## src/rtl/seven_by_three_divider_if.sv

```systemverilog
// Handshake and operand/result bundle for the sequential 7-by-3 restoring divider.
// The requester uses the master modport and the divider uses the slave modport.
interface seven_by_three_divider_if #(
  parameter int DW = 7,
  parameter int VW = 3
);
  logic          start;
  logic [DW-1:0] dividend;
  logic [VW-1:0] divisor;
  logic          busy;
  logic          done;
  logic [DW-1:0] quotient;
  logic [VW-1:0] remainder;
  logic          div_zero;

  modport master (
    output start, dividend, divisor,
    input  busy, done, quotient, remainder, div_zero
  );

  modport slave (
    input  start, dividend, divisor,
    output busy, done, quotient, remainder, div_zero
  );
endinterface

```

## src/rtl/seven_by_three_divider.sv

```systemverilog
// Sequential restoring divider: DW-bit dividend / VW-bit divisor, one quotient bit per clock,
// MSB first, with a start/busy/done handshake and all outputs registered.
module seven_by_three_divider #(
  parameter int DW = 7,
  parameter int VW = 3
) (
  input  logic                    clk,
  input  logic                    rst,
  seven_by_three_divider_if.slave bus
);

  localparam int CW = (DW > 1) ? $clog2(DW) : 1;

  typedef enum logic [1:0] {
    IDLE,
    CALC,
    DONE
  } state_e;

  state_e        state_q;
  // dvd_q shifts dividend bits out at the top while quotient bits enter at the bottom.
  logic [DW-1:0] dvd_q;
  logic [VW-1:0] dvs_q;
  logic [VW:0]   rem_q;
  logic [CW-1:0] cnt_q;
  logic          busy_q;
  logic          done_q;
  logic          div_zero_q;
  logic [DW-1:0] quotient_q;
  logic [VW-1:0] remainder_q;

  logic [VW:0]   shift_d;
  logic          qbit_d;
  logic [VW:0]   rem_d;
  logic [DW-1:0] dvd_d;

  // One restoring step; rem_q is always below the divisor, so its top bit is always zero.
  always_comb begin
    shift_d = {rem_q[VW-1:0], dvd_q[DW-1]};
    qbit_d  = (shift_d >= {1'b0, dvs_q});
    rem_d   = qbit_d ? (shift_d - {1'b0, dvs_q}) : shift_d;
    dvd_d   = {dvd_q[DW-2:0], qbit_d};
  end

  // NOTE: sequential state uses non-blocking assignments so every register samples pre-edge values.
  always_ff @(posedge clk) begin
    if (rst) begin
      state_q     <= IDLE;
      dvd_q       <= '0;
      dvs_q       <= '0;
      rem_q       <= '0;
      cnt_q       <= '0;
      busy_q      <= 1'b0;
      done_q      <= 1'b0;
      div_zero_q  <= 1'b0;
      quotient_q  <= '0;
      remainder_q <= '0;
    end else begin
      case (state_q)
        IDLE: begin
          done_q <= 1'b0;
          if (bus.start) begin
            busy_q <= 1'b1;
            if (bus.divisor == '0) begin
              quotient_q  <= '1;
              remainder_q <= '0;
              div_zero_q  <= 1'b1;
              state_q     <= DONE;
            end else begin
              dvd_q   <= bus.dividend;
              dvs_q   <= bus.divisor;
              rem_q   <= '0;
              cnt_q   <= '0;
              state_q <= CALC;
            end
          end
        end

        CALC: begin
          dvd_q <= dvd_d;
          rem_q <= rem_d;
          cnt_q <= cnt_q + 1'b1;
          if (cnt_q == CW'(DW - 1)) begin
            quotient_q  <= dvd_d;
            remainder_q <= rem_d[VW-1:0];
            div_zero_q  <= 1'b0;
            done_q      <= 1'b1;
            state_q     <= DONE;
          end
        end

        DONE: begin
          // A divide-by-zero arrives here with done low and raises it one edge later.
          if (done_q) begin
            done_q  <= 1'b0;
            busy_q  <= 1'b0;
            state_q <= IDLE;
          end else begin
            done_q <= 1'b1;
          end
        end

        default: state_q <= IDLE;
      endcase
    end
  end

  assign bus.busy      = busy_q;
  assign bus.done      = done_q;
  assign bus.quotient  = quotient_q;
  assign bus.remainder = remainder_q;
  assign bus.div_zero  = div_zero_q;

endmodule

```

## src/flat_wrapper.sv

```systemverilog
// flat-port wrapper written by rule: the top's interface ports become plain ports
module seven_by_three_divider_flat 
#(
  parameter int DW = 7,
  parameter int VW = 3
)
  (clk, rst, bus_start, bus_dividend, bus_divisor, bus_busy, bus_done, bus_quotient, bus_remainder, bus_div_zero);
  seven_by_three_divider_if #(.DW(DW), .VW(VW)) bus_i ();
  input  logic clk;
  input  logic rst;
  input wire logic [$bits(bus_i.start)-1:0] bus_start;
  input wire logic [$bits(bus_i.dividend)-1:0] bus_dividend;
  input wire logic [$bits(bus_i.divisor)-1:0] bus_divisor;
  output wire logic [$bits(bus_i.busy)-1:0] bus_busy;
  output wire logic [$bits(bus_i.done)-1:0] bus_done;
  output wire logic [$bits(bus_i.quotient)-1:0] bus_quotient;
  output wire logic [$bits(bus_i.remainder)-1:0] bus_remainder;
  output wire logic [$bits(bus_i.div_zero)-1:0] bus_div_zero;
  assign bus_i.start = bus_start;
  assign bus_i.dividend = bus_dividend;
  assign bus_i.divisor = bus_divisor;
  assign bus_busy = bus_i.busy;
  assign bus_done = bus_i.done;
  assign bus_quotient = bus_i.quotient;
  assign bus_remainder = bus_i.remainder;
  assign bus_div_zero = bus_i.div_zero;
  seven_by_three_divider #(.DW(DW), .VW(VW)) u_core (.clk(clk), .rst(rst), .bus(bus_i));
endmodule
```

## config.mk

```make
export PLATFORM = asap7
export DESIGN_NAME = seven_by_three_divider_flat
export DESIGN_NICKNAME = d
export VERILOG_FILES = /design/src/rtl/seven_by_three_divider_if.sv /design/src/rtl/seven_by_three_divider.sv /design/src/flat_wrapper.sv
export SDC_FILE = /design/constraint.sdc
export NUM_CORES = 1
export LEC_CHECK = 0
export BUFFER_PORTS_ARGS = -buffer_cell BUFx2_ASAP7_75t_R
export CORE_UTILIZATION = 61
export CORNER = TC
export DETAILED_ROUTE_END_ITERATION = 10
export PLACE_DENSITY = 0.86
export SLEW_MARGIN = 20
export SYNTH_ARGS = -nofsm -noshare
export SYNTH_HDL_FRONTEND = slang
export SYNTH_SLANG_ARGS = --single-unit
```

## constraint.sdc

```tcl
# times in ps, capacitances in fF
create_clock -name clk -period 430 [get_ports clk]
set_input_delay 43 -clock clk [delete_from_list [all_inputs] [get_ports clk]]
set_output_delay 43 -clock clk [all_outputs]
set_load 0.5 [all_outputs]
```

==> flow_metrics.tcl, run 1 <==
set metrics [dict create \
    drc 0 \
    clkLatencyLatePin_ps 51 \
    power_density_mw_per_mm2 7410 \
    via_per_inst 6.47 \
    max_freq_ghz 3.53 \
    setup_ws_ps 147 \
    h-tree-depth 2 \
    ir_drop_mv 2.32 \
    io_buffers 25 \
    final.fill_count 165 \
    synthAdderAreaFrac 0.0152 \
    die_h_um 8.02 \
    cts_tree "built" \
    dp_hpwl_um 289 \
    cts_hold_buf 0 \
    cts_buffer_depth 2 \
    row_count 21 \
    final-seq-area_um2 9.04 \
    first_global_vias 1524 \
    area_delta_synth_final_pct 14.3 \
    cts_resized 0 \
    drtIter0Drc 19 \
    cp_slowest_cell "DFFHQNx1" \
    first_pass_iters 3 \
    path_class "register to register" \
    finalMaxSlewViolations 0 \
    async_reset_ff_frac 0 \
    worstMarginPinSlew_ps 146 \
    setup_viol 0 \
    gp_congestion 0.496 \
    pin_count 26 \
    final_layout_size_suffix_gt1_frac 0.378 \
    final_cell_mix "DFFHQNx1, BUFx2, INVx1" \
    synth_xor_area_frac 0.0218 \
    grt_overflow 0 \
    drtAntennaViolNets 0 \
    tns_ps 0 \
    timing.final.crit_period_ps 283 \
    antennaDiodeCount 0 \
    syn_nets 184 \
    finalPower_mw 0.187 \
    critPathMaxStageDelay_ps 74 \
    final.period_utilization 0.659 \
    grt_use_total 0.0772 \
    dpl_cell_area_um2 24.5 \
    outcome "complete, no violations" \
    ys_ff_latch 31 \
    rsz0062_at_grt "false" \
    root_buffer "BUFx2" \
    syn_inst 170 \
    syn_avg_cell_area_um2 0.130 \
    instances_no_fill 238 \
    die_w_um 8.02 \
    dpl.cell_count 230 \
    finish.net_count 209 \
    synth-main-ff-cell "DFFHQNx1" \
    design.die.area_um2 64.2 \
    routed_wirelength_um 386 \
    grt_max_degree 23 \
    post-place-ws_ps 146 \
    seq_area_frac_synth 0.410 \
    numCtsBuffers 5 \
    layout_commonest_cell "DFFHQNx1" \
    clock-sinks 31 \
    min-delay-path-class "input port to register" \
    finalHoldViolCount 0 \
    synth_comb_area_leader "compound AO/OA/AOI/OAI gates" \
    grt_pass1_wl_um 641 \
    yosys.cell_types.count 30 \
    critPathCaptureType "register" \
    cts_setup_buffers 0 \
    cts.clk_slew.worst_paths_ps 32 \
    initial_core_util 0.655 \
    fin_worst_skew_ps 4.07 \
    core_area_um2 33.7 \
    crit_path_start_kind "register" \
    utilization 0.749 \
    path_max_fanout 5 \
    slew_headroom 0.544 \
    finish.instance_area_um2 25.2 \
    arrival_ps 322 \
    synth_compound_area_frac 0.254 \
    multi_input_area_um2 11.1 \
    synthSimpleGateAreaFrac 0.211 \
    yosys_warnings 1 \
    maxCapViolCount 0 \
    wl_per_cell_um 1.62 \
    cp_cell_sequence "NAND2x1 > FAx1 > XOR2x2 > OR3x1 > AO21x1 > OR3x1 > NAND2x1" \
    vias 1541 \
    p_leak_nw 21.1 \
    whs_ps 22.3 \
    syn-cell-area_um2 22.1 \
    worstPathRequired_ps 469 \
]
## metal layers
| metal | global-route usage | wire length, um |
|---|---|---|
| M4 | 0.0321 | 27 |
| M2 | 0.160 | 145 |
| M7 | 0 | 0 |
| M5 | 0.0342 | 20 |
| M3 | 0.153 | 193 |
| M6 | 0 | 0 |
## cell usage after synthesis, types with 3 or more instances
cell type,instances,share of area
OA21x2,8,0.037
AND2x2,7,0.028
INVx1,28,0.055
OR3x1,13,0.052
AO21x1,7,0.028
NAND2x1,16,0.063
XOR2x2,3,0.022
OA211x2,16,0.085
DFFHQNx1,31,0.41
BUFx2,4,0.013
AND3x1,4,0.016
NOR2x1,5,0.020
AOI211x1,7,0.055
## state kept, by name, summed over array words and instances (netlist names)
name                  cells
u_core.dvs_q              3
u_core.bus.quotient       7
u_core.bus.div_zero       1
u_core.cnt_q              3
u_core.bus.done           1
u_core.bus.busy           1
u_core.rem_q              3
u_core.dvd_q              7
u_core.state_q            2
u_core.bus.remainder      3
## critical path: cells and delay by family, from the launching register on
family | cells | cell delay [ps]
and+or+nand+nor | 4 | 106
adders and majority gates | 1 | 29
AOI/OAI and AO/OA | 1 | 25
DFF | 1 | 74
xor gates and xnor gates | 1 | 36
## power by group
part           leakage (nW)  internal, mW  total [mW]  switching [mW]
Sequential             6.91        0.0917      0.0965         0.00484
Combinational          13.3        0.0165      0.0338          0.0173
Clock                 0.861        0.0267      0.0567          0.0300
## final timing paths
check                      start                 endpoint  slack (ps)  cells past startpoint
max reg2reg      u_core.dvd_q[6]  u_core.bus.remainder[2]         147                      7
min                          rst          u_core.dvd_q[3]          22                      2
min reg2reg  u_core.bus.div_zero      u_core.bus.div_zero          59                      1
max              u_core.dvd_q[6]  u_core.bus.remainder[2]         147                      7
## area by class of cell
cell class                 instances  share of cell area
tap                               42              0.0485
clock inverter                     1             0.00289
inverter                          29              0.0520
timing repair buffer              25              0.0722
sequential                        31               0.358
clock buffer                       7              0.0272
multi-input combinational        103               0.439
## cell families after synthesis
group	Yosys count
buffers and inverters	36
flip-flops	31
AND/OR/NAND/NOR	52
adder cells (fa/ha/maj)	2
AO/OA/AOI/OAI	46
XOR/XNOR	3
No activity file was read; power rests on OpenSTA's default activity.
==> run 2: changes to the inputs <==
ABC_AREA = 1   (was default)
CORE_UTILIZATION = 52   (was 61)
PLACE_DENSITY = 0.77   (was 0.86)
clock period = 230 ps   (was 430 ps; I/O delays follow)
==> run 2 against run 1 <==
  * The run now ends with setup timing unresolved
  * Synthesized cell count rose by 16%
  * Cell area rose by 24%
  * Combinational power rose to 6.9 times the previous value
  * Worst hold slack got worse by 17 ps
  * Total power rose to 3.1 times the previous value
  * Via count rose by 13%
  * Count of clock-buffer cells in the layout rose by 1
  * Sequential power rose by 120%
  * Setup slack got worse by 150 ps
  * Flip-flop and latch count did not move
  * Largest cell class unchanged
==> flow_metrics.tcl, run 2 <==
set metrics [dict create \
    syn_avg_cell_area_um2 0.125 \
    p_leak_nw 27.7 \
    design.die.area_um2 79.4 \
    first_global_vias 1621 \
    instances_no_fill 305 \
    die_h_um 8.91 \
    grt_max_degree 22 \
    seq_area_frac_synth 0.364 \
    rsz0062_at_grt "true" \
    synth_most_common_cell "DFFHQNx1" \
    final_layout_size_suffix_gt1_frac 0.388 \
    fin_worst_skew_ps 4.10 \
    drtIter0Drc 14 \
    tns_ps -0.201 \
    h-tree-depth 2 \
    area_delta_synth_final_pct 26.5 \
    cp_slowest_cell "DFFHQNx1" \
    cp_top_family "flip-flops" \
    violations "setup timing" \
    slew_headroom 0.677 \
    worstPathRequired_ps 268 \
    wl_per_cell_um 1.36 \
    initial_core_util 0.536 \
    synth-main-ff-cell "DFFHQNx1" \
    cts_buffer_depth 2 \
    setup_viol 1 \
    outcome "finished with violations" \
    ir_drop_mv 4.89 \
    via_per_inst 5.70 \
    antennaDiodeCount 0 \
    drtAntennaViolNets 0 \
    max_freq_ghz 4.34 \
    yosysTopAreaCellShare 0.364 \
    first_pass_iters 2 \
    finalHoldViolCount 0 \
    crit_path_end "u_core.bus.remainder[2]" \
    drc 0 \
    syn_nets 212 \
    finalPower_mw 0.580 \
    path_class "register to register" \
    path_depth 8 \
    cts.clk_slew.worst_paths_ps 29 \
    yosys_warnings 1 \
    worstMarginPinSlew_ps 103 \
    arrival_ps 269 \
    maxCapViolCount 0 \
    multi_input_area_um2 13.6 \
    routed_wirelength_um 416 \
    finalMaxSlewViolations 0 \
    min-delay-path-class "input port to register" \
    critPathCaptureType "register" \
    grt_use_total 0.0697 \
    crit_path_start "u_core.dvs_q[0]" \
    numCtsBuffers 5 \
    gp_congestion 0.499 \
    row_count 25 \
    r2r_end "u_core.bus.remainder[2]" \
    critPathBufInv 3 \
    yosys.area.top_type "DFFHQNx1" \
    cp_cell_sequence "INVx1 > NAND2x1 > FAx1 > BUFx3 > OA211x2 > INVx2 > NAND3x1 > AOI21x1" \
    power_density_mw_per_mm2 18500 \
    pin_count 26 \
    clock-sinks 31 \
    crit_path_start_kind "register" \
    dp_hpwl_um 321 \
    ys_ff_latch 31 \
    critPathMaxStageDelay_ps 60 \
    syn-cell-area_um2 24.8 \
    final-seq-area_um2 9.05 \
    vias 1739 \
    path_max_fanout 3 \
    timing.final.crit_period_ps 230 \
    core_area_um2 46.3 \
    clkLatencyLatePin_ps 51 \
    syn_inst 198 \
    async_reset_ff_frac 0 \
    final.fill_count 236 \
    grt_overflow 0 \
    r2r_cells 8 \
    r2r_start "u_core.dvs_q[0]" \
    die_w_um 8.91 \
    dpl.cell_count 283 \
    io_buffers 25 \
    yosys.cell_types.count 23 \
    ys_top_cells_by_area "DFFHQNx1, AOI21x1, OAI21x1" \
    whs_ps 5.72 \
    final.period_utilization 1.00 \
    setup_ws_ps -0.201 \
    root_buffer "BUFx2" \
    grt_pass1_wl_um 695 \
    ys_top_cells_by_count "DFFHQNx1, AOI21x1, INVx1" \
    cts_tree "built" \
    finish.net_count 268 \
    final_cell_mix "BUFx2, AOI21x1, DFFHQNx1" \
    r2r_slack_ps -0.2 \
    layout_commonest_cell "BUFx2" \
]
[run 2: worst min-delay path, cell delays in order]
cell and delay [ps]:
BUFx2 16, INVx1 8, AO21x1 18, NOR2x1 8
[run 2: per-stage QoR]
step	area, um2	worst slack, ps	util
floorplan	24.9	-19.4	-
global placement	29.0	-2.06	0.627
detailed placement	29.0	-8.51	0.627
CTS	30.9	0.0471	0.667
global route	31.4	-9.29	0.678
finish	31.4	-0.201	0.678
[run 2: layout make-up]
cell class,count,area share
multi-input combinational,127,0.433
sequential,31,0.288
inverter,32,0.0483
timing repair buffer,57,0.153
tap,50,0.0464
clock buffer,8,0.0311
[run 2: metal layers]
layer  share of wire  routed length, um  global-route usage
M7                 0                  0                   0
M6                 0                  0                   0
M5             0.031                 13              0.0242
M4              0.10                 42              0.0299
M3              0.45                189               0.126
M2              0.41                170               0.161
[run 2: worst min path at each step]
stage               startpoint              end  slack [ps]  depth (start not counted)
2_1_floorplan   bus_divisor[1]  u_core.dvs_q[1]          32                          2
4_1_cts         bus_divisor[0]  u_core.dvs_q[0]           5                          4
3_3_place_gp   bus_dividend[0]  u_core.dvd_q[0]          51                          3
5_1_grt         bus_divisor[0]  u_core.dvs_q[0]           5                          4
3_5_place_dp   bus_dividend[0]  u_core.dvd_q[0]          51                          3
6_report        bus_divisor[0]  u_core.dvs_q[0]           6                          4
[run 2: logic make-up after synthesis]
| kind of cell | after synthesis | share of synthesized area |
|---|---|---|
| AOI/OAI and AO/OA | 72 | 0.319 |
| and+or+nand+nor | 50 | 0.192 |
| buffers and inverters | 40 | 0.0904 |
| DFF | 31 | 0.364 |
| xor gates and xnor gates | 4 | 0.0258 |
| adders and majority gates | 1 | 0.00822 |
[run 2: what timing repair did]
item,CTS,global route
resized for setup,2,3
endpoints found under the hold margin,4,0
pin swaps,5,11
setup buffers,5,4
gates cloned,0,1
setup endpoints to repair,7,20
hold buffers,4,0
[run 2: where the power goes]
group | switching, mW | total [mW] | internal, mW | leakage [nW]
Sequential | 0.0156 | 0.215 | 0.200 | 7.01
Clock | 0.0549 | 0.131 | 0.0764 | 1.26
Combinational | 0.125 | 0.233 | 0.109 | 19.4
Total | 0.195 | 0.580 | 0.385 | 27.7
==> run 3: changes to the inputs <==
CORE_ASPECT_RATIO = 1.5   (was default)
==> run 3 against run 2 <==
  * The run still ends with setup timing unresolved
  * Count of clock-buffer cells in the layout did not move
  * Final cell count rose by 3.0%
  * Non-clock buffer count fell by 3
  * Via count fell by 1.6%
  * Largest power group unchanged
  * Core utilization fell by 1.7 points
  * Maximum frequency fell by 0.17%
  * Largest cell class unchanged
  * Total power fell by 6.3%
==> flow_metrics.tcl, run 3 (synthesized netlist as in run 2, its figures left out) <==
set metrics [dict create \
    outcome "finished with violations" \
    violations "setup timing" \
    finalPower_mw 0.543 \
    grt_pass1_wl_um 704 \
    final.fill_count 251 \
    antennaDiodeCount 0 \
    gp_congestion 0.514 \
    finalHoldViolCount 0 \
    core_area_um2 47.0 \
    r2r_cells 8 \
    cts_buffer_depth 2 \
    setup_ws_ps -0.588 \
    drtAntennaViolNets 0 \
    hold_path.startpoint "bus_divisor[0]" \
    utilization 0.661 \
    setup_viol 2 \
    finish.net_count 265 \
    drc 0 \
    dp_hpwl_um 328 \
    cts_tree "built" \
    worstMarginPinSlew_ps 108 \
    timing.final.crit_period_ps 231 \
    die_w_um 7.64 \
    io_buffers 25 \
    min_to "u_core.dvs_q[0]" \
    first_global_vias 1786 \
    grt_overflow 0 \
    p_leak_nw 26.3 \
    multi_input_area_um2 13.5 \
    first_pass_iters 2 \
    final_layout_size_suffix_gt1_frac 0.373 \
    path_max_fanout 3 \
    instances_no_fill 314 \
    clkLatencyLatePin_ps 50 \
    final.period_utilization 1.00 \
    r2r_end "u_core.bus.remainder[2]" \
    power_density_mw_per_mm2 17500 \
    grt_max_degree 22 \
    cts.clk_slew.worst_paths_ps 28 \
    numCtsBuffers 5 \
    wl_per_cell_um 1.30 \
    grt_use_total 0.0680 \
    row_count 31 \
    final-seq-area_um2 9.04 \
    rsz0062_at_grt "true" \
    slew_headroom 0.662 \
    h-tree-depth 2 \
    max_freq_ghz 4.34 \
    final_cell_mix "BUFx2, DFFHQNx1, AOI21x1" \
    path_class "register to register" \
    design.die.area_um2 80.0 \
    root_buffer "BUFx2" \
    hold_depth 4 \
    via_per_inst 5.45 \
    layout_commonest_cell "BUFx2" \
    maxCapViolCount 0 \
    die_h_um 10.5 \
    crit_path_start_kind "register" \
    min-delay-path-class "input port to register" \
    r2r_slack_ps -0.6 \
    pin_count 26 \
    critPathCaptureType "register" \
    finalMaxSlewViolations 0 \
    drtIter0Drc 36 \
    fin_worst_skew_ps 4.07 \
    initial_core_util 0.528 \
    r2r_start "u_core.dvs_q[0]" \
    dpl.cell_count 298 \
    ir_drop_mv 6.64 \
    vias 1711 \
    area_delta_synth_final_pct 25.1 \
    arrival_ps 267 \
    routed_wirelength_um 408 \
    worstPathRequired_ps 267 \
    clock-sinks 31 \
]
[run 3: cell count changes in the layout (fill, tap and decap cells not counted), sizes merged]
cell,delta
BUF,-3
[run 3: how the worst max path moves through the flow]
stage                       from                       to  slack [ps]  cells after the start
3_3_place_gp     u_core.dvs_q[0]  u_core.bus.remainder[1]          -3                      8
2_1_floorplan  u_core.state_q[0]   u_core.bus.quotient[2]         -19                      7
6_report         u_core.dvs_q[0]  u_core.bus.remainder[2]        -0.6                      8
3_5_place_dp     u_core.dvs_q[0]  u_core.bus.remainder[1]          -7                      8
4_1_cts          u_core.dvs_q[0]          u_core.rem_q[2]          -1                      8
5_1_grt          u_core.dvs_q[0]          u_core.rem_q[0]          -7                      8
[run 3: final cells by class]
type / instances / share of cell area
inverter: 32 / 0.0479
multi-input combinational: 127 / 0.436
timing repair buffer: 54 / 0.144
clock buffer: 8 / 0.0230
sequential: 31 / 0.291
tap: 62 / 0.0582
[run 3: critical path, stage by stage (launching register included)]
cell and delay [ps]:
DFFHQNx1 57, INVx1 18, NAND2x1 14, FAx1 33, BUFx3 30, AOI21x1 14, AOI21x1 19, NAND3x1 17
AOI21x1 15
[run 3: layer usage]
metal / track usage / vias up / wire length, um / part of all wire
M7: 0 / - / 0 / 0
M4: 0.0217 / 27 / 19 / 0.047
M3: 0.154 / 43 / 233 / 0.57
M6: 0 / 0 / 0 / 0
M5: 0.0311 / 0 / 20 / 0.049
M1: - / 738 / - / -
M2: 0.120 / 903 / 136 / 0.33
[run 3: through the flow]
| step | worst slack (ps) | hold slack, ps | TNS (ps) | area [um2] |
|---|---|---|---|---|
| floorplan | -19.4 | 31.6 | -190 | 24.9 |
| global placement | -3.06 | 51.2 | -8.22 | 29.7 |
| detailed placement | -6.51 | 50.6 | -28.8 | 29.7 |
| CTS | -1.34 | 7.47 | -4.94 | 31.1 |
| global route | -7.48 | 6.11 | -46.8 | 31.1 |
| finish | -0.588 | 8.54 | -0.747 | 31.1 |
[run 3: what timing repair did]
item	CTS	global route
hold buffers	4	0
pin swaps	8	5
endpoints found under the hold margin	4	0
gates resized for setup	0	0
endpoints found under the setup margin	7	9
setup buffers	4	0
[run 3: report_power, final]
group | total [mW] | switching [mW] | internal [mW]
Combinational | 0.228 | 0.124 | 0.104
Sequential | 0.214 | 0.0147 | 0.199
Clock | 0.102 | 0.0529 | 0.0486
